Note: the PDK is modified. The flow below ran on IHP SG13G2 with a modified .lib file, in which the cells' delays, pin capacitances and power were randomly rescaled. The results are therefore not those of the original IHP SG13G2. The other PDK files (.lef, .gds, wire RC) are unchanged.

## src/rtl/mw_writeback_stage_pkg.sv

```systemverilog
// Shared types and default widths for the memory->writeback stage.
package mw_writeback_stage_pkg;

  // Default widths of register data and register indices.
  localparam int unsigned MW_DATA_W = 8;
  localparam int unsigned MW_PTR_W  = 4;

  // Stage state: nothing to present, presenting a result, or waiting on load data.
  typedef enum logic [1:0] {
    MW_ST_EMPTY    = 2'd0,
    MW_ST_COMMIT   = 2'd1,
    MW_ST_WAIT_MEM = 2'd2
  } mw_state_e;

endpackage

```

## src/rtl/mw_writeback_stage.sv

```systemverilog
// Final pipeline stage: retires one instruction per cycle toward the register
// file, stalling the memory stage while a load response is outstanding.
module mw_writeback_stage
  import mw_writeback_stage_pkg::*;
#(
  parameter int unsigned DATA_W = MW_DATA_W,
  parameter int unsigned PTR_W  = MW_PTR_W
) (
  input  logic              clk,
  input  logic              reset_n,
  input  logic              XM_valid,
  output logic              XM_ready,
  input  logic [PTR_W-1:0]  XM_insn_dst,
  input  logic [PTR_W-1:0]  XM_insn_src_0,
  input  logic              XM_insn_is_F1,
  input  logic              XM_insn_is_F2,
  input  logic              XM_insn_is_load,
  input  logic [DATA_W-1:0] XM_alu_result,
  input  logic              mem_rsp_valid,
  input  logic [DATA_W-1:0] mem_rsp_data,
  output logic [DATA_W-1:0] W_result,
  output logic [PTR_W-1:0]  MW_insn_dst,
  output logic [PTR_W-1:0]  MW_insn_src_0,
  output logic              MW_insn_is_F1,
  output logic              MW_insn_is_F2,
  output logic              MW_retire,
  output logic              err_unexpected_rsp
);

  mw_state_e state, state_next;

  // Fields of a load waiting for its data; kept apart from the presented
  // fields so the register-file outputs hold their last values while waiting.
  logic [PTR_W-1:0]  pend_dst;
  logic [PTR_W-1:0]  pend_src_0;
  logic              pend_f1;
  logic              pend_f2;

  // Fields presented to the register file; they change only on entry to COMMIT.
  logic [DATA_W-1:0] res_q;
  logic [PTR_W-1:0]  dst_q;
  logic [PTR_W-1:0]  src_0_q;
  logic              f1_q;
  logic              f2_q;
  logic              err_q;

  logic xfer;
  logic rsp_accept;

  assign XM_ready   = (state != MW_ST_WAIT_MEM);
  assign xfer       = XM_valid & XM_ready;
  assign rsp_accept = mem_rsp_valid & (state == MW_ST_WAIT_MEM);

  // Next-state logic for the EMPTY / COMMIT / WAIT_MEM sequencer.
  always_comb begin
    // NOTE: default assigned first so every path drives state_next (no latch).
    state_next = state;
    unique case (state)
      MW_ST_EMPTY, MW_ST_COMMIT: begin
        if (xfer) state_next = XM_insn_is_load ? MW_ST_WAIT_MEM : MW_ST_COMMIT;
        else      state_next = MW_ST_EMPTY;
      end
      MW_ST_WAIT_MEM: begin
        if (mem_rsp_valid) state_next = MW_ST_COMMIT;
      end
      default: state_next = MW_ST_EMPTY;
    endcase
  end

  // State register; an outstanding load is simply dropped by reset.
  always_ff @(posedge clk or negedge reset_n) begin
    // NOTE: non-blocking assignments for all clocked state.
    if (!reset_n) state <= MW_ST_EMPTY;
    else          state <= state_next;
  end

  // Capture the write-select fields of an accepted load until its data arrives.
  always_ff @(posedge clk or negedge reset_n) begin
    if (!reset_n) begin
      pend_dst   <= '0;
      pend_src_0 <= '0;
      pend_f1    <= 1'b0;
      pend_f2    <= 1'b0;
    end else if (xfer && XM_insn_is_load) begin
      pend_dst   <= XM_insn_dst;
      pend_src_0 <= XM_insn_src_0;
      pend_f1    <= XM_insn_is_F1;
      pend_f2    <= XM_insn_is_F2;
    end
  end

  // Load the presented result: directly for ALU ops, from the pending load on response.
  always_ff @(posedge clk or negedge reset_n) begin
    if (!reset_n) begin
      res_q   <= '0;
      dst_q   <= '0;
      src_0_q <= '0;
      f1_q    <= 1'b0;
      f2_q    <= 1'b0;
    end else if (xfer && !XM_insn_is_load) begin
      res_q   <= XM_alu_result;
      dst_q   <= XM_insn_dst;
      src_0_q <= XM_insn_src_0;
      f1_q    <= XM_insn_is_F1;
      f2_q    <= XM_insn_is_F2;
    end else if (rsp_accept) begin
      res_q   <= mem_rsp_data;
      dst_q   <= pend_dst;
      src_0_q <= pend_src_0;
      f1_q    <= pend_f1;
      f2_q    <= pend_f2;
    end
  end

  // Sticky flag for a response that arrives with no load outstanding.
  always_ff @(posedge clk or negedge reset_n) begin
    if (!reset_n)                                    err_q <= 1'b0;
    else if (mem_rsp_valid && state != MW_ST_WAIT_MEM) err_q <= 1'b1;
  end

  assign W_result           = res_q;
  assign MW_insn_dst        = dst_q;
  assign MW_insn_src_0      = src_0_q;
  assign MW_retire          = (state == MW_ST_COMMIT);
  assign MW_insn_is_F1      = MW_retire & f1_q;
  assign MW_insn_is_F2      = MW_retire & f2_q;
  assign err_unexpected_rsp = err_q;

endmodule
```

## config.mk

```make
export PLATFORM = ihp-sg13g2
export DESIGN_NAME = mw_writeback_stage
export DESIGN_NICKNAME = d
export VERILOG_FILES = /design/src/rtl/mw_writeback_stage_pkg.sv /design/src/rtl/mw_writeback_stage.sv
export SDC_FILE = /design/constraint.sdc
export NUM_CORES = 1
export LEC_CHECK = 0
export BUFFER_PORTS_ARGS = -buffer_cell sg13g2_buf_2
export CORE_ASPECT_RATIO = 0.6
export CORE_MARGIN = 24
export CORE_UTILIZATION = 40
export CTS_CLUSTER_SIZE = 7
export DETAILED_ROUTE_END_ITERATION = 8
export LIB_FILES = /design/modified/sg13g2_stdcell_typ_1p20V_25C.lib
export PLACE_DENSITY_LB_ADDON = 0.1
export SLEW_MARGIN = 0
export SYNTH_ARGS = -nofsm -noshare
export SYNTH_HDL_FRONTEND = slang
export SYNTH_SLANG_ARGS = --single-unit
```

## constraint.sdc

```tcl
create_clock -name clk -period 0.9 [get_ports clk]
set_input_delay 0.09 -clock clk [delete_from_list [all_inputs] [get_ports clk]]
set_output_delay 0.09 -clock clk [all_outputs]
set_load 0.05 [all_outputs]
```

## ihp-sg13g2_excerpts/config.mk

```make
# From ihp-sg13g2/config.mk (excerpt)
# A value set with ?= is a default, which the design's own settings replace.
export DONT_USE_CELLS += \
sg13g2_lgcp_1 \
sg13g2_sighold \
sg13g2_slgcp_1 \
sg13g2_dfrbp_2
export MIN_ROUTING_LAYER    ?= Metal2
export MAX_ROUTING_LAYER    ?= Metal5
```

## ihp-sg13g2_excerpts/tech.lef

```lef
# From ihp-sg13g2/lef/sg13g2_tech.lef (excerpt)
LAYER Metal2
  TYPE ROUTING ;
  DIRECTION VERTICAL ;
  PITCH 0.48 ;
  WIDTH 0.20 ;
END Metal2
LAYER Metal3
  TYPE ROUTING ;
  DIRECTION HORIZONTAL ;
  PITCH 0.42 ;
  WIDTH 0.20 ;
END Metal3
LAYER Metal4
  TYPE ROUTING ;
  DIRECTION VERTICAL ;
  PITCH 0.48 ;
  WIDTH 0.20 ;
END Metal4
LAYER Metal5
  TYPE ROUTING ;
  DIRECTION HORIZONTAL ;
  PITCH 0.42 ;
  WIDTH 0.20 ;
END Metal5
# From ihp-sg13g2/lef/sg13g2_stdcell.lef (excerpt)
SITE CoreSite
  CLASS CORE ;
  SIZE 0.48 BY 3.78 ;
END CoreSite
```

## ihp-sg13g2_excerpts/setRC.tcl

```tcl
# From ihp-sg13g2/setRC.tcl (excerpt)
# Resistance in kohm and capacitance in pF, per um of wire. Final timing uses extracted values instead.
set_layer_rc -layer Metal2 -resistance 2.53519E-03 -capacitance 1.69121E-04
set_layer_rc -layer Metal3 -resistance 1.54329E-03 -capacitance 1.82832E-04
set_layer_rc -layer Metal4 -resistance 6.31424E-04 -capacitance 1.66454E-04
set_layer_rc -layer Metal5 -resistance 6.84051E-04 -capacitance 8.57431E-05
set_wire_rc -signal -resistance 2.07259E-03 -capacitance 1.73072E-04
set_wire_rc -clock -resistance 2.48603E-03 -capacitance 1.44812E-04
```

## ihp-sg13g2_excerpts/modified/cells.lib

```liberty
/* modified .lib: these are not the original PDK's values */
/* Excerpt of the modified library that the flow read. It holds, for a selection of cell families,
   the type with the most instances after synthesis of the first run. Some cells of the worst setup
   path after synthesis of the first run are included. Delay tables are given for some arcs of that
   path, cut to the rows and columns near its slews and loads. Of an arc's conditions, only those
   that set its delay on the path are kept. The other tables are samples, cut to their first index
   points. Other cells, attributes and tables are omitted. */
/* /design/modified/sg13g2_stdcell_typ_1p20V_25C.lib (modified) */
library (sg13g2_stdcell_typ_1p20V_25C) {
  delay_model : table_lookup;
  capacitive_load_unit (1,pf);
  leakage_power_unit : "1pW";
  time_unit : "1ns";
  voltage_unit : "1V";
  nom_voltage : 1.2;
  power_lut_template (POWER_7x7ds1) {
    variable_1 : input_transition_time;
    variable_2 : total_output_net_capacitance;
  }
  lu_table_template (TIMING_DELAY_7x7ds1) {
    variable_1 : input_net_transition;
    variable_2 : total_output_net_capacitance;
  }
  power_lut_template (passive_POWER_7x1ds1) {
    variable_1 : input_transition_time;
  }
  cell (sg13g2_a21o_1) {
    area : 12.7008;
    cell_leakage_power : 283.35;
    pin (X) {
      direction : "output";
      function : "((A1*A2)+B1)";
      timing () {
        related_pin : "A1";
        timing_sense : positive_unate;
        timing_type : combinational;
        cell_rise (TIMING_DELAY_7x7ds1) {
          index_1 ("0.0186, 0.0966, 0.174");
          index_2 ("0.001, 0.0234");
          values ( \
            "0.0783456, 0.146916", \
            "0.113144, 0.181835", \
            "0.137805, 0.207586" \
          );
        }
      }
    }
    pin (A1) {
      direction : "input";
      capacitance : 0.00301651;
    }
    pin (A2) {
      direction : "input";
      capacitance : 0.00311615;
    }
    pin (B1) {
      direction : "input";
      capacitance : 0.00292111;
    }
  }
  cell (sg13g2_and2_1) {
    area : 9.072;
    cell_leakage_power : 152.747;
    pin (X) {
      direction : "output";
      function : "(A*B)";
      timing () {
        related_pin : "A";
        timing_sense : positive_unate;
        timing_type : combinational;
        cell_rise (TIMING_DELAY_7x7ds1) {
          index_1 ("0.0186, 0.0966, 0.174");
          index_2 ("0.001, 0.0234, 0.039");
          values ( \
            "0.0371266, 0.0756459, 0.10012", \
            "0.0551528, 0.0942172, 0.118648", \
            "0.0669822, 0.106509, 0.131067" \
          );
        }
      }
    }
    pin (A) {
      direction : "input";
      capacitance : 0.00223745;
    }
    pin (B) {
      direction : "input";
      capacitance : 0.00223179;
    }
  }
  cell (sg13g2_buf_4) {
    area : 14.5152;
    cell_leakage_power : 354.222;
    pin (X) {
      direction : "output";
      function : "A";
      timing () {
        related_pin : "A";
        timing_sense : positive_unate;
        timing_type : combinational;
        cell_rise (TIMING_DELAY_7x7ds1) {
          index_1 ("0.0186, 0.0966, 0.174");
          index_2 ("0.001, 0.0936");
          values ( \
            "0.0382659, 0.0790949", \
            "0.0607835, 0.102251", \
            "0.0767173, 0.11952" \
          );
        }
      }
    }
    pin (A) {
      direction : "input";
      capacitance : 0.00440556;
    }
  }
  cell (sg13g2_buf_8) {
    area : 23.5872;
    pin (X) {
      direction : "output";
      function : "A";
      timing () {
        related_pin : "A";
        timing_sense : positive_unate;
        timing_type : combinational;
        cell_rise (TIMING_DELAY_7x7ds1) {
          index_1 ("0.0186, 0.0966");
          index_2 ("0.001, 0.1872");
          values ( \
            "0.03017, 0.0695039", \
            "0.0505864, 0.0905553" \
          );
        }
      }
    }
    pin (A) {
      direction : "input";
      capacitance : 0.0101933;
    }
  }
  cell (sg13g2_dfrbpq_1) {
    area : 48.9888;
    cell_leakage_power : 484.99;
    pin (Q) {
      direction : "output";
      function : "IQ";
      timing () {
        related_pin : "CLK";
        timing_sense : non_unate;
        timing_type : rising_edge;
        cell_rise (TIMING_DELAY_7x7ds1) {
          index_1 ("0.0186, 0.0966, 0.174");
          index_2 ("0.001, 0.0234");
          values ( \
            "0.134428, 0.190538", \
            "0.166739, 0.223344", \
            "0.188815, 0.245315" \
          );
        }
      }
    }
    pin (CLK) {
      direction : "input";
      capacitance : 0.00310204;
      internal_power () {
        rise_power (passive_POWER_7x1ds1) {
          index_1 ("0.0186, 0.0966, 0.174");
          values ( \
            "0.0117096, 0.0113001, 0.0113281" \
          );
        }
      }
    }
    pin (D) {
      direction : "input";
      capacitance : 0.00158997;
    }
    pin (RESET_B) {
      direction : "input";
      capacitance : 0.00569706;
    }
    ff (IQ,IQN) {
      clear : "RESET_B'";
      clocked_on : "CLK";
      next_state : "D";
    }
  }
  cell (sg13g2_mux2_1) {
    area : 18.144;
    cell_leakage_power : 312.851;
    pin (X) {
      direction : "output";
      function : "(!S*A0)+(S*A1)";
      timing () {
        related_pin : "S";
        timing_sense : negative_unate;
        timing_type : combinational;
        when : "(A0 * !A1)";
        cell_fall (TIMING_DELAY_7x7ds1) {
          index_1 ("0.0186, 0.0966, 0.174");
          index_2 ("0.001, 0.0234");
          values ( \
            "0.11643, 0.171935", \
            "0.144473, 0.199917", \
            "0.162343, 0.217689" \
          );
        }
      }
      internal_power () {
        related_pin : "S";
        rise_power (POWER_7x7ds1) {
          index_1 ("0.0186, 0.0966, 0.174");
          index_2 ("0.001, 0.0234");
          values ( \
            "0.00816909, 0.00851163", \
            "0.00808689, 0.00841206", \
            "0.00805881, 0.00832026" \
          );
        }
      }
    }
    pin (A0) {
      direction : "input";
      capacitance : 0.0035313;
    }
    pin (A1) {
      direction : "input";
      capacitance : 0.00366345;
    }
    pin (S) {
      direction : "input";
      capacitance : 0.00641389;
    }
  }
  cell (sg13g2_nand2b_2) {
    area : 14.5152;
    pin (Y) {
      direction : "output";
      function : "!(!A_N*B)";
      timing () {
        related_pin : "B";
        timing_sense : negative_unate;
        timing_type : combinational;
        cell_fall (TIMING_DELAY_7x7ds1) {
          index_1 ("0.0186, 0.0966, 0.174");
          index_2 ("0.0468, 0.078");
          values ( \
            "0.0942401, 0.142947", \
            "0.124374, 0.173631", \
            "0.150566, 0.202822" \
          );
        }
      }
    }
    pin (A_N) {
      direction : "input";
      capacitance : 0.00266161;
    }
    pin (B) {
      direction : "input";
      capacitance : 0.00679495;
    }
  }
  cell (sg13g2_nand3b_1) {
    area : 12.7008;
    cell_leakage_power : 139.905;
    pin (Y) {
      direction : "output";
      function : "!(!A_N*B*C)";
      timing () {
        related_pin : "B";
        timing_sense : negative_unate;
        timing_type : combinational;
        cell_rise (TIMING_DELAY_7x7ds1) {
          index_1 ("0.0966, 0.174");
          index_2 ("0.001, 0.0234, 0.039");
          values ( \
            "0.0416372, 0.099726, 0.132269", \
            "0.0527702, 0.125206, 0.161056" \
          );
        }
      }
      internal_power () {
        related_pin : "C";
        rise_power (POWER_7x7ds1) {
          index_1 ("0.0186, 0.0966");
          index_2 ("0.001, 0.0234, 0.039");
          values ( \
            "0.00219821, 0.00221351, 0.00218148", \
            "0.00201445, 0.00212017, 0.00210481" \
          );
        }
      }
    }
    pin (A_N) {
      direction : "input";
      capacitance : 0.0026893;
    }
    pin (B) {
      direction : "input";
      capacitance : 0.00359744;
    }
    pin (C) {
      direction : "input";
      capacitance : 0.00361771;
    }
  }
  cell (sg13g2_nor2b_1) {
    area : 9.072;
    cell_leakage_power : 199.295;
    pin (Y) {
      direction : "output";
      function : "!(A+!B_N)";
      timing () {
        related_pin : "A";
        timing_sense : negative_unate;
        timing_type : combinational;
        cell_rise (TIMING_DELAY_7x7ds1) {
          index_1 ("0.0186, 0.0966, 0.174");
          index_2 ("0.001, 0.0234, 0.039");
          values ( \
            "0.0236657, 0.112619, 0.173032", \
            "0.0390302, 0.136251, 0.196741", \
            "0.0473129, 0.158657, 0.220101" \
          );
        }
      }
    }
    pin (A) {
      direction : "input";
      capacitance : 0.00257266;
    }
    pin (B_N) {
      direction : "input";
      capacitance : 0.00199402;
    }
  }
  cell (sg13g2_o21ai_1) {
    area : 9.072;
    cell_leakage_power : 136.771;
    pin (Y) {
      direction : "output";
      function : "!((A1+A2)*B1)";
      timing () {
        related_pin : "A1";
        timing_sense : negative_unate;
        timing_type : combinational;
        cell_rise (TIMING_DELAY_7x7ds1) {
          index_1 ("0.0186, 0.0966");
          index_2 ("0.001, 0.0234, 0.039");
          values ( \
            "0.0528048, 0.176665, 0.261477", \
            "0.0753252, 0.202265, 0.287301" \
          );
        }
      }
    }
    pin (A1) {
      direction : "input";
      capacitance : 0.0034727;
    }
    pin (A2) {
      direction : "input";
      capacitance : 0.00344082;
    }
    pin (B1) {
      direction : "input";
      capacitance : 0.00330592;
    }
  }
}
```

# results with the modified .lib
# Yosys cells after proc, flatten, opt, wreduce, memory -nomap -nowiden
# Index checks and enable logic that the tools add are counted.
classes:
  bitwise: 4
  muxes: 14
  n_reduce_logical: 7
  eq_ne: 4
ops:
  columns: ["op", "n"]
  rows:
  - ["$mux W4", 4]
  - ["$mux W8", 2]
  - ["$mux W2", 3]
  - ["$and A1 B1 Y1", 4]
  - ["$mux W1", 4]
  - ["$ne A2 B2 Y1 const B", 2]
  - ["$pmux W2 S2", 1]
  - ["$logic_and A1 B1 Y1", 3]
  - ["$eq A2 B1 Y1 const B", 1]
  - ["$eq A2 B2 Y1 const B", 1]
  - ["$logic_not A2 Y1", 1]
  - ["$reduce_bool A2 Y1", 1]
  - ["$reduce_or A2 Y1", 1]
  - ["$logic_not A1 Y1", 1]
totals:
  register_bits: 31
  elab_cells: 40

# Depth between registers and ports, before layout
# Gate-level depths: netlist of the first run.
logic_depth:
  word_depth: 4
  mapped_depth: 5
  mapped_depth_nobuf: 3

# Worst setup path before layout of the first run
# No wires, ideal clock.
synth_path:
  path_type: "reg2reg"
  from: "reg state[1]"
  to: "reg dst_q[3] (netlist: MW_insn_dst[3])"
  path_stages_with_launch: 6
  path_buffers: 2
  t_required_ps: 797
  arrival_time_ps: 618
  path_slack_ps: 179
  setup_time_ps: 103
  path_cell_list: "dfrbpq_1 -> nand2b_2 -> nand3b_1 -> buf_4 -> buf_8 -> mux2_1"
synth_between:
  elab_chain_cells: 4
  elab_cells_between_ends: 7
synth_lines:
  columns: ["element", "line", "source"]
  rows:
  - ["start, declared", "mw_writeback_stage.sv:30", "mw_state_e state, state_next;"]
  - ["start signal, assigned", "mw_writeback_stage.sv:74", "else state <= state_next;"]
  - ["$ne A2 B2 Y1 (*)", "mw_writeback_stage.sv:50", "assign XM_ready = (state != MW_ST_WAIT_MEM);"]
  - ["named net XM_ready", "mw_writeback_stage.sv:12", "output logic XM_ready,"]
  - ["$and A1 B1 Y1 (*)", "mw_writeback_stage.sv:51", "assign xfer = XM_valid & XM_ready;"]
  - ["$logic_and A1 B1 Y1 (*)", "mw_writeback_stage.sv:100", "end else if (xfer && !XM_insn_is_load) begin"]
  - ["$mux W4 or $reduce_bool A2 Y1 (tied branches)", null, null]
  - ["end signal, assigned", "mw_writeback_stage.sv:102", "dst_q <= XM_insn_dst;"]
  - ["end signal, assigned", "mw_writeback_stage.sv:108", "dst_q <= pend_dst;"]
  - ["end, declared", "mw_writeback_stage.sv:41", "logic [PTR_W-1:0] dst_q;"]
# The timed path passes the listed nets; every way through them passes the cells marked *.
# A chain may end at the register's enable or synchronous reset.

# Final worst setup path of the first run
layout_path:
  from: "reg state[1]"
  to: "reg f1_q"
layout_between:
  elab_chain_cells: 4
  elab_cells_between_ends: 7
layout_lines:
  columns: ["element", "line", "source"]
  rows:
  - ["$ne A2 B2 Y1", "mw_writeback_stage.sv:50", null]
  - ["$and A1 B1 Y1", "mw_writeback_stage.sv:51", null]
  - ["$logic_and A1 B1 Y1", "mw_writeback_stage.sv:100", null]
  - ["$mux W1 or $reduce_bool A2 Y1 (tied branches)", null, null]
  - ["end signal, assigned", "mw_writeback_stage.sv:104", "f1_q <= XM_insn_is_F1;"]
  - ["end signal, assigned", "mw_writeback_stage.sv:110", "f1_q <= pend_f1;"]
  - ["end, declared", "mw_writeback_stage.sv:43", "logic f1_q;"]
# Several ways; a longest one is shown, not always the timed one.

# Cells and area after synthesis of the first run, for the excerpt's cell types
synth_cell_usage:
  columns: ["lib_cell", "n", "area_um2"]
  rows:
  - ["mux2_1", 46, 834.6]
  - ["dfrbpq_1", 31, 1518.7]
  - ["nand3b_1", 3, 38.1]
  - ["buf_4", 2, 29.0]
  - ["and2_1", 2, 18.1]
  - ["o21ai_1", 2, 18.1]
  - ["buf_8", 1, 23.6]
  - ["nand2b_2", 1, 14.5]
  - ["a21o_1", 1, 12.7]
  - ["nor2b_1", 1, 9.1]
  - ["other types (3)", 3, 67.1]
  - ["total", 93, 2583.7]

# Worst setup path after synthesis of the first run, arc by arc
# No wires, ideal clock.
synth_launch:
  path_type: "reg2reg"
  launch_clock_arrival_ns: 0.0000
synth_arcs:
  columns: ["lib_cell", "pins", "edge_in_out", "input_slew_ns", "output_load_pF", "arc_delay_ns", "out_arrival_ns"]
  rows:
  - ["dfrbpq_1", "CLK -> Q", "rise -> rise", 0.0000, 0.0196, 0.1731, 0.1731]
  - ["nand2b_2", "B -> Y", "rise -> fall", 0.0760, 0.0620, 0.1403, 0.3134]
  - ["nand3b_1", "B -> Y", "fall -> rise", 0.1410, 0.0046, 0.0587, 0.3721]
  - ["buf_4", "A -> X", "rise -> rise", 0.0441, 0.0686, 0.0756, 0.4477]
  - ["buf_8", "A -> X", "rise -> rise", 0.0452, 0.0619, 0.0501, 0.4977]
  - ["mux2_1", "S -> X", "rise -> fall", 0.0242, 0.0016, 0.1199, 0.6177]
synth_path_end:
  arrival_time_ns: 0.6177
  t_required_ns: 0.7967
  path_slack_ns: 0.1790

# results with the modified .lib
==> results of run 1 <==
## cells in the mapped netlist
cell type | instances | share of area [%]
a21o_1 | 1 | 0.49
buf_8 | 1 | 0.91
and3_1 | 1 | 0.49
dfrbpq_1 | 31 | 59
nand3b_1 | 3 | 1.5
buf_16 | 1 | 1.8
nor2b_1 | 1 | 0.35
o21ai_1 | 2 | 0.70
nand2b_2 | 1 | 0.56
buf_2 | 1 | 0.35
buf_4 | 2 | 1.1
mux2_1 | 46 | 32
and2_1 | 2 | 0.70
## layout by cell type (no fill, tap or decap), types with 2 or more instances in the layout
| cell | count |
|---|---|
| mux2_1 | 46 |
| nand3b_1 | 3 |
| dfrbpq_1 | 31 |
| o21ai_1 | 2 |
| buf_2 | 55 |
| and2_1 | 2 |
| buf_1 | 9 |
| buf_4 | 9 |
## routing by layer
layer | global-route usage (%) | part of all wire [%] | vias to the layer above
Metal5 | 0 | 0 | -
Metal2 | 10.40 | 53 | 420
Metal1 | - | - | 496
Metal3 | 7.586 | 46 | 3
Metal4 | 0 | 0.078 | 0
## metrics by stage
step / total power (uW) / cell area (um^2) / utilization, %
global placement: 3591 / 3032 / 51.57
finish: 4194 / 3172 / 53.95
global route: 4389 / 3172 / 53.95
detailed placement: 3609 / 3032 / 51.57
CTS: 4246 / 3172 / 53.95
floorplan: 3319 / 2584 / -
## final timing paths
check,startpoint,to,slack (ns),cells after the start
max,state[1]$_DFFE_PN0P_,f1_q$_DFFE_PN0P_,0.09,5
min,mem_rsp_valid,state[1]$_DFFE_PN0P_,0.09,2
max reg2reg,state[1]$_DFFE_PN0P_,f1_q$_DFFE_PN0P_,0.09,5
min reg2reg,err_unexpected_rsp$_DFFE_PN0P_,err_unexpected_rsp$_DFFE_PN0P_,0.25,1
max in group asynchronous,reset_n,err_unexpected_rsp$_DFFE_PN0P_,0.56,3
min in group asynchronous,reset_n,pend_src_0[3]$_DFFE_PN0P_,0.13,1
## power by group
part	total, uW	switching, uW	internal [uW]
combinational	1020	620	401
clock	617	345	272
sequential	2560	125	2430
## state kept, by name (all words and copies together) (netlist names)
| register | count |
|---|---|
| err_unexpected_rsp | 1 |
| pend_dst | 4 |
| pend_src_0 | 4 |
| f2_q | 1 |
| MW_insn_src_0 | 4 |
| MW_insn_dst | 4 |
| state | 2 |
| pend_f1 | 1 |
| f1_q | 1 |
| W_result | 8 |
| pend_f2 | 1 |
## cell families (layout without fill, tap and decap cells)
kind of cell           Yosys count  after routing  share of synthesized area (%)
muxes                           46             46                          32.30
DFF                             31             31                          58.78
and+or+nand+nor                  8              8                          3.581
buffers and inverters            5             73                          4.143
AOI/OAI and AO/OA                3              3                          1.194
## area by class of cell
class	instances	area, um^2
clock buffer	10	139.7
fill	323	2707
multi-input combinational	57	958.0
sequential	31	1519
timing repair buffer	63	555.2
==> impl_metrics.ini, run 1 <==
[worst_setup_path]
start_kind = register
path_max_fanout = 8
cp-end-kind = register
cp_top_family = buffers and inverters
cp_data_arrival_time_ns = 0.82
worstPathRequired_ns = 0.91
setup.worst_path.class = reg2reg
crit_chain = nand2b_2 > nand3b_1 > buf_1 > buf_1 > mux2_1
critPathSlowestCell = dfrbpq_1
cpPeakStageDelay_ns = 0.19
path_buf_inv = 2
path_common_cell = buf_1

[place]
dp.cells = 151
dp_slack_ns = 0.07643
io_buffers = 51
gp_congestion = 0.5167
hpwl_mm = 4.130

[synth]
netlist_instances = 93
synth-seq-cells = 31
synth_area_um2 = 2584
syn_nets = 124
post_synth.cell_area_avg_um2 = 27.78
ys_seq_area_share_pct = 58.78
synth.distinct_cells = 13
ys_warn_count = 1

[finish]
drive_above_1_share_pct = 40.37
final_nets = 193
syn2layout_area_growth_pct = 22.75
diodes = 0
finalNonFillerCells = 161

[clocking]
cts_setup_buffers = 0
htreeDepth = 3
worstSkewPairLatency_ns = 0.11
clkTransAtPathRegs_ns = 0.02
clk_path_buf_depth = 2
clock_tree.root_cell = buf_4
cts_buffers = 9
clock-sinks = 31
cts_tree = built
holdBufCountCts = 0
cts_resized = 0

[sta]
fin_ws_ns = 0.08789
setup_viol = 0
worst_pin_slew_ns = 0.1510
hold_viol_final = 0
fin_setup_tns_ns = 0
fin_crit_ns = 0.8121
maxSlewViolCount = 0
clock.fmax_mhz = 1231
finClkSkew_ns = 0.001456
fin_crit_sh_pct = 90.23
slew_headroom_pct = 93.98
fin_hold_ws_ns = 0.09181
rsz0062_at_grt = false
drv_fanout = 0

[power]
ir_drop_mv = 7.054
power_per_cell_area_nw_per_um2 = 1322
leakage_uw = 0.2706

[global_route]
grt_pass1_wl_mm = 7.826
first_global_vias = 1090
antenna_found_initial = 0
grt-ovfl-total = 0
grt_max_degree = 9
grt_usage_pct = 4.414

[die]
die_w_um = 151.8
start_util_pct = 43.95
core_area_um2 = 5879
nWellTaps = 0
die_h_um = 110.3
die-area_um2 = 16730
rows = 15
ios = 52

[drt]
drc = 0
via_per_inst = 5.708
first_iter_violations = 51
wl_metal2_mm = 2.755
wl_mm = 5.157
drtAntennaViolNets = 0
wl_per_cell_um = 32.03
route.vias.total = 919
firstDrtPassIters = 2
route.metal3.wl_mm = 2.397
wl_metal4_um = 4

[run_status]
status = completed

[job]
drv_cap = 0

[hold_path]
hold_path.class = in2reg
Power figures use the tool's default switching activity.
==> inputs of run 2 (changes only) <==
Settings changed: ABC_CLOCK_PERIOD_IN_PS from default to 900, PLACE_DENSITY from default to 0.75, PLACE_DENSITY_LB_ADDON 0.1 to default.
# results with the modified .lib
==> impl_metrics.ini, run 2 (synthesis gave the netlist of run 1 again) <==
[finish]
diodes = 0
largest_reg_flops = 8
layout_commonest_cell = buf_2
final_nets = 191
syn2layout_area_growth_pct = 23.60
drive_above_1_share_pct = 42.77
final_cell_mix = 54 x buf_2, 46 x mux2_1, 31 x dfrbpq_1

[place]
io_buffers = 51
gp_congestion = 0.5258
hpwl_mm = 4.238

[sta]
finClkSkew_ns = 0.001734
drv_fanout = 0
maxSlewViolCount = 0
worst_pin_slew_ns = 0.2728
fin_hold_ws_ns = 0.08810
fin_crit_sh_pct = 89.73
fin_crit_ns = 0.8076
fin_setup_tns_ns = 0
rsz0062_at_grt = false
hold_viol_final = 0
clock.fmax_mhz = 1238
setup_viol = 0
slew_headroom_pct = 89.12

[global_route]
antenna_found_initial = 0
first_global_vias = 1014
grt_usage_pct = 4.297
grt_max_degree = 9
gr-usage-metal4_pct = 0
grt-ovfl-total = 0
use_metal3_pct = 6.209
grt.busiest_layer = Metal2
use_metal2_pct = 11.67
grt_pass1_wl_mm = 7.538

[die]
die_w_um = 151.8
start_util_pct = 43.95
core_area_um2 = 5879
die_h_um = 110.3
rows = 15
ios = 52
die-area_um2 = 16730
nWellTaps = 0

[power]
ir_drop_mv = 6.221
leakage_uw = 0.2685
power_per_cell_area_nw_per_um2 = 1317

[clocking]
cts_setup_buffers = 0
holdBufCountCts = 0
worstSkewPairLatency_ns = 0.11
clkTransAtPathRegs_ns = 0.02
clk_path_buf_depth = 2
cts_buffers = 9
cts_resized = 0
cts_tree = built
htreeDepth = 3
clock_tree.root_cell = buf_4
clock-sinks = 31

[worst_setup_path]
cp_data_arrival_time_ns = 0.82
path_max_fanout = 8
regToRegStartpoint = state[0]$_DFFE_PN0P_
cp_top_family = simple AND/OR/NAND/NOR gates
setup.worst_path.class = reg2reg
path_buf_inv = 1
cpPeakStageDelay_ns = 0.24
crit_chain = nand2b_2 > nand3b_1 > buf_4 > mux2_1
worstPathRequired_ns = 0.91
critPathSlowestCell = nand3b_1
r2r_setup_slack_ns = 0.09
start_kind = register
worstSetupPathDepth = 4
worstRegToRegCells = 4
endpoint = W_result[0]$_DFFE_PN0P_
r2r_end = W_result[0]$_DFFE_PN0P_
cp-end-kind = register
startpoint = state[0]$_DFFE_PN0P_

[drt]
wl_mm = 5.094
via_per_inst = 5.742
firstDrtPassIters = 3
drc = 0
drtAntennaViolNets = 0
wl_per_cell_um = 32.04
wl_metal4_um = 17
route.metal3.wl_mm = 2.119
wl_metal2_mm = 2.957
first_iter_violations = 38
route.vias.total = 913

[job]
drv_cap = 0

[hold_path]
hold_path.class = in2reg

[run_status]
status = completed
[run 2: changes by cell type in the layout (fill, tap and decap cells not counted)]
cell / previous run / this run
buf_1: 9 / 4
buf_2: 55 / 54
buf_4: 9 / 12
buf_8: 0 / 1
[run 2: stage by stage]
step	utilization [%]	std cells	total power, uW	worst slack, ns	cell area [um^2]
floorplan	-	93	3319	0.1790	2584
global placement	51.94	149	3594	0.1353	3054
detailed placement	51.94	149	3628	0.1024	3054
CTS	54.32	159	4253	0.09294	3193
global route	54.32	159	4392	0.04211	3193
finish	54.32	159	4204	0.09240	3193
[run 2: routing by layer]
metal / vias up / part of all wire (%)
Metal5: - / 0
Metal4: 0 / 0.33
Metal3: 6 / 42
Metal2: 414 / 58
Metal1: 493 / -
[run 2: worst min-delay path by stage]
stage                              from  cells past startpoint  slack [ns]                    to
after detailed placement  mem_rsp_valid                      2        0.20  state[1]$_DFFE_PN0P_
final                     mem_rsp_valid                      2        0.09  state[1]$_DFFE_PN0P_
after CTS                 mem_rsp_valid                      2        0.08  state[1]$_DFFE_PN0P_
after global placement    mem_rsp_valid                      2        0.20  state[1]$_DFFE_PN0P_
after global routing      mem_rsp_valid                      2        0.08  state[1]$_DFFE_PN0P_
after floorplan           mem_rsp_valid                      1        0.16  state[1]$_DFFE_PN0P_
[run 2: cell type report]
class | instances | area [um^2]
flip-flops and latches | 31 | 1519
clock buffers | 10 | 139.7
fillers | 321 | 2685
repair buffers | 61 | 577.0
multi-input cells | 57 | 958.0
[run 2: power breakdown]
part	switching, uW	total [uW]	internal, uW
Combinational	631	1040	409
Clock	331	603	272
Sequential	130	2560	2430
==> inputs of run 3 (changes only) <==
Settings changed: ABC_CLOCK_PERIOD_IN_PS 900 to 800.
Clock period 0.9 ns to 0.8 ns, I/O delays scaled along.
# results with the modified .lib
==> impl_metrics.ini, run 3 (synthesis gave the netlist of run 1 again) <==
[global_route]
grt_pass1_wl_mm = 8.258
first_global_vias = 1103
grt_max_degree = 9
antenna_found_initial = 0
grt-ovfl-total = 0
grt_usage_pct = 4.702

[power]
p_clk_share_pct = 14.7
leakage_uw = 0.2704
power_per_cell_area_nw_per_um2 = 1486
internal-power_uw = 3501
ir_drop_mv = 5.580
p_comb_share_pct = 24.8
swShare_pct = 26.46
pwr-share-seq_pct = 60.6
p_sw_uw = 1260

[finish]
layout_commonest_cell = buf_2
stdcell_area_um2 = 3204
drive_above_1_share_pct = 41.98
diodes = 0
final_cell_mix = 56 x buf_2, 46 x mux2_1, 31 x dfrbpq_1
final_nets = 194
fin_util_pct = 54.51
largest_reg_flops = 8
fillCellCount = 313
syn2layout_area_growth_pct = 24.02

[place]
hpwl_mm = 4.474
io_buffers = 51
gp_congestion = 0.5250
place_area_um2 = 3063

[clocking]
clkTransAtPathRegs_ns = 0.02
worstSkewPairLatency_ns = 0.11
cts_tree = built
clk_path_buf_depth = 2
clock-sinks = 31
holdBufCountCts = 0
clock_tree.root_cell = buf_4
cts_buffers = 9
htreeDepth = 3
cts_resized = 0
cts_setup_buffers = 0

[drt]
wl_per_cell_um = 33.54
drc = 0
first_iter_violations = 31
wl_metal2_mm = 3.234
wl_metal4_um = 29
wl_mm = 5.434
route.vias.total = 970
route.metal3.wl_mm = 2.170
firstDrtPassIters = 4
drtAntennaViolNets = 0
via_per_inst = 5.988

[hold_path]
hold_path.class = in2reg

[sta]
setup_viol = 0
clock.fmax_mhz = 1357
slew_headroom_pct = 94.86
fin_crit_ns = 0.7368
worst_pin_slew_ns = 0.1288
fin_setup_tns_ns = 0
rsz0062_at_grt = false
finClkSkew_ns = 0.001931
maxSlewViolCount = 0
drv_fanout = 0
fin_crit_sh_pct = 92.10
hold_viol_final = 0

[worst_setup_path]
cp_top_family = multiplexers
worstPathRequired_ns = 0.81
crit_chain = nand3b_1 > buf_1 > buf_2 > mux2_1 > mux2_1
r2r_setup_slack_ns = 0.06
start_kind = register
path_buf_inv = 2
cp_data_arrival_time_ns = 0.75
setup.worst_path.class = reg2reg
critPathSlowestCell = dfrbpq_1
cpPeakStageDelay_ns = 0.20
path_common_cell = mux2_1
cp-end-kind = register
path_max_fanout = 8

[job]
drv_cap = 0

[die]
die_h_um = 110.3
ios = 52
nWellTaps = 0
start_util_pct = 43.95
core_area_um2 = 5879
die_w_um = 151.8
die-area_um2 = 16730
rows = 15

[run_status]
status = completed
## run 3: worst paths after layout
| kind | start | end | depth (start not counted) |
|---|---|---|---|
| hold reg to reg | err_unexpected_rsp$_DFFE_PN0P_ | err_unexpected_rsp$_DFFE_PN0P_ | 1 |
| hold / removal | mem_rsp_valid | state[1]$_DFFE_PN0P_ | 2 |
| setup / recovery | state[1]$_DFFE_PN0P_ | W_result[2]$_DFFE_PN0P_ | 5 |
| min in group asynchronous | reset_n | pend_dst[2]$_DFFE_PN0P_ | 1 |
| max in group asynchronous | reset_n | pend_src_0[2]$_DFFE_PN0P_ | 3 |
| setup reg to reg | state[1]$_DFFE_PN0P_ | W_result[2]$_DFFE_PN0P_ | 5 |
## run 3: power by group through the flow
| stage | sequential (uW) | clock [uW] | combinational [uW] |
|---|---|---|---|
| finish | 2880 | 699 | 1180 |
| global route | 2920 | 800 | 1260 |
| CTS | 2890 | 725 | 1200 |
| detailed placement | 2900 | 0 | 1190 |
| global placement | 2880 | 0 | 1160 |
| floorplan | 3240 | 0 | 493 |
## run 3: per-layer routing
layer   vias to the layer above  share of wire [%]  GRT usage [%]
Metal5                        -                  0              0
Metal4                        0               0.53              0
Metal3                        8                 40          6.785
Metal2                      464                 60          12.79
Metal1                      498                  -              -
## run 3: worst register-to-register path, stage delays in order, from the launching register on
cell and delay (ns):
dfrbpq_1 0.20, nand3b_1 0.09, buf_1 0.05, buf_2 0.08, mux2_1 0.12, mux2_1 0.09
## run 3: cell type report
| cell class | count | area [um^2] | share of cell area [%] |
|---|---|---|---|
| clock buffer | 10 | 139.7 | 4.360 |
| multi-input combinational | 57 | 958.0 | 29.90 |
| sequential | 31 | 1519 | 47.40 |
| timing repair buffer | 64 | 587.9 | 18.35 |
## run 3: through the flow
step                      setup slack (ns)  std cells  hold WS [ns]  power, uW
after global routing               0.01859        162       0.08864       4983
after floorplan                    0.07904         93        0.1462       3734
final                              0.06318        162       0.09007       4761
after detailed placement           0.01401        152        0.2069       4088
after CTS                         0.007766        162       0.08356       4812
after global placement             0.07294        152        0.1942       4040
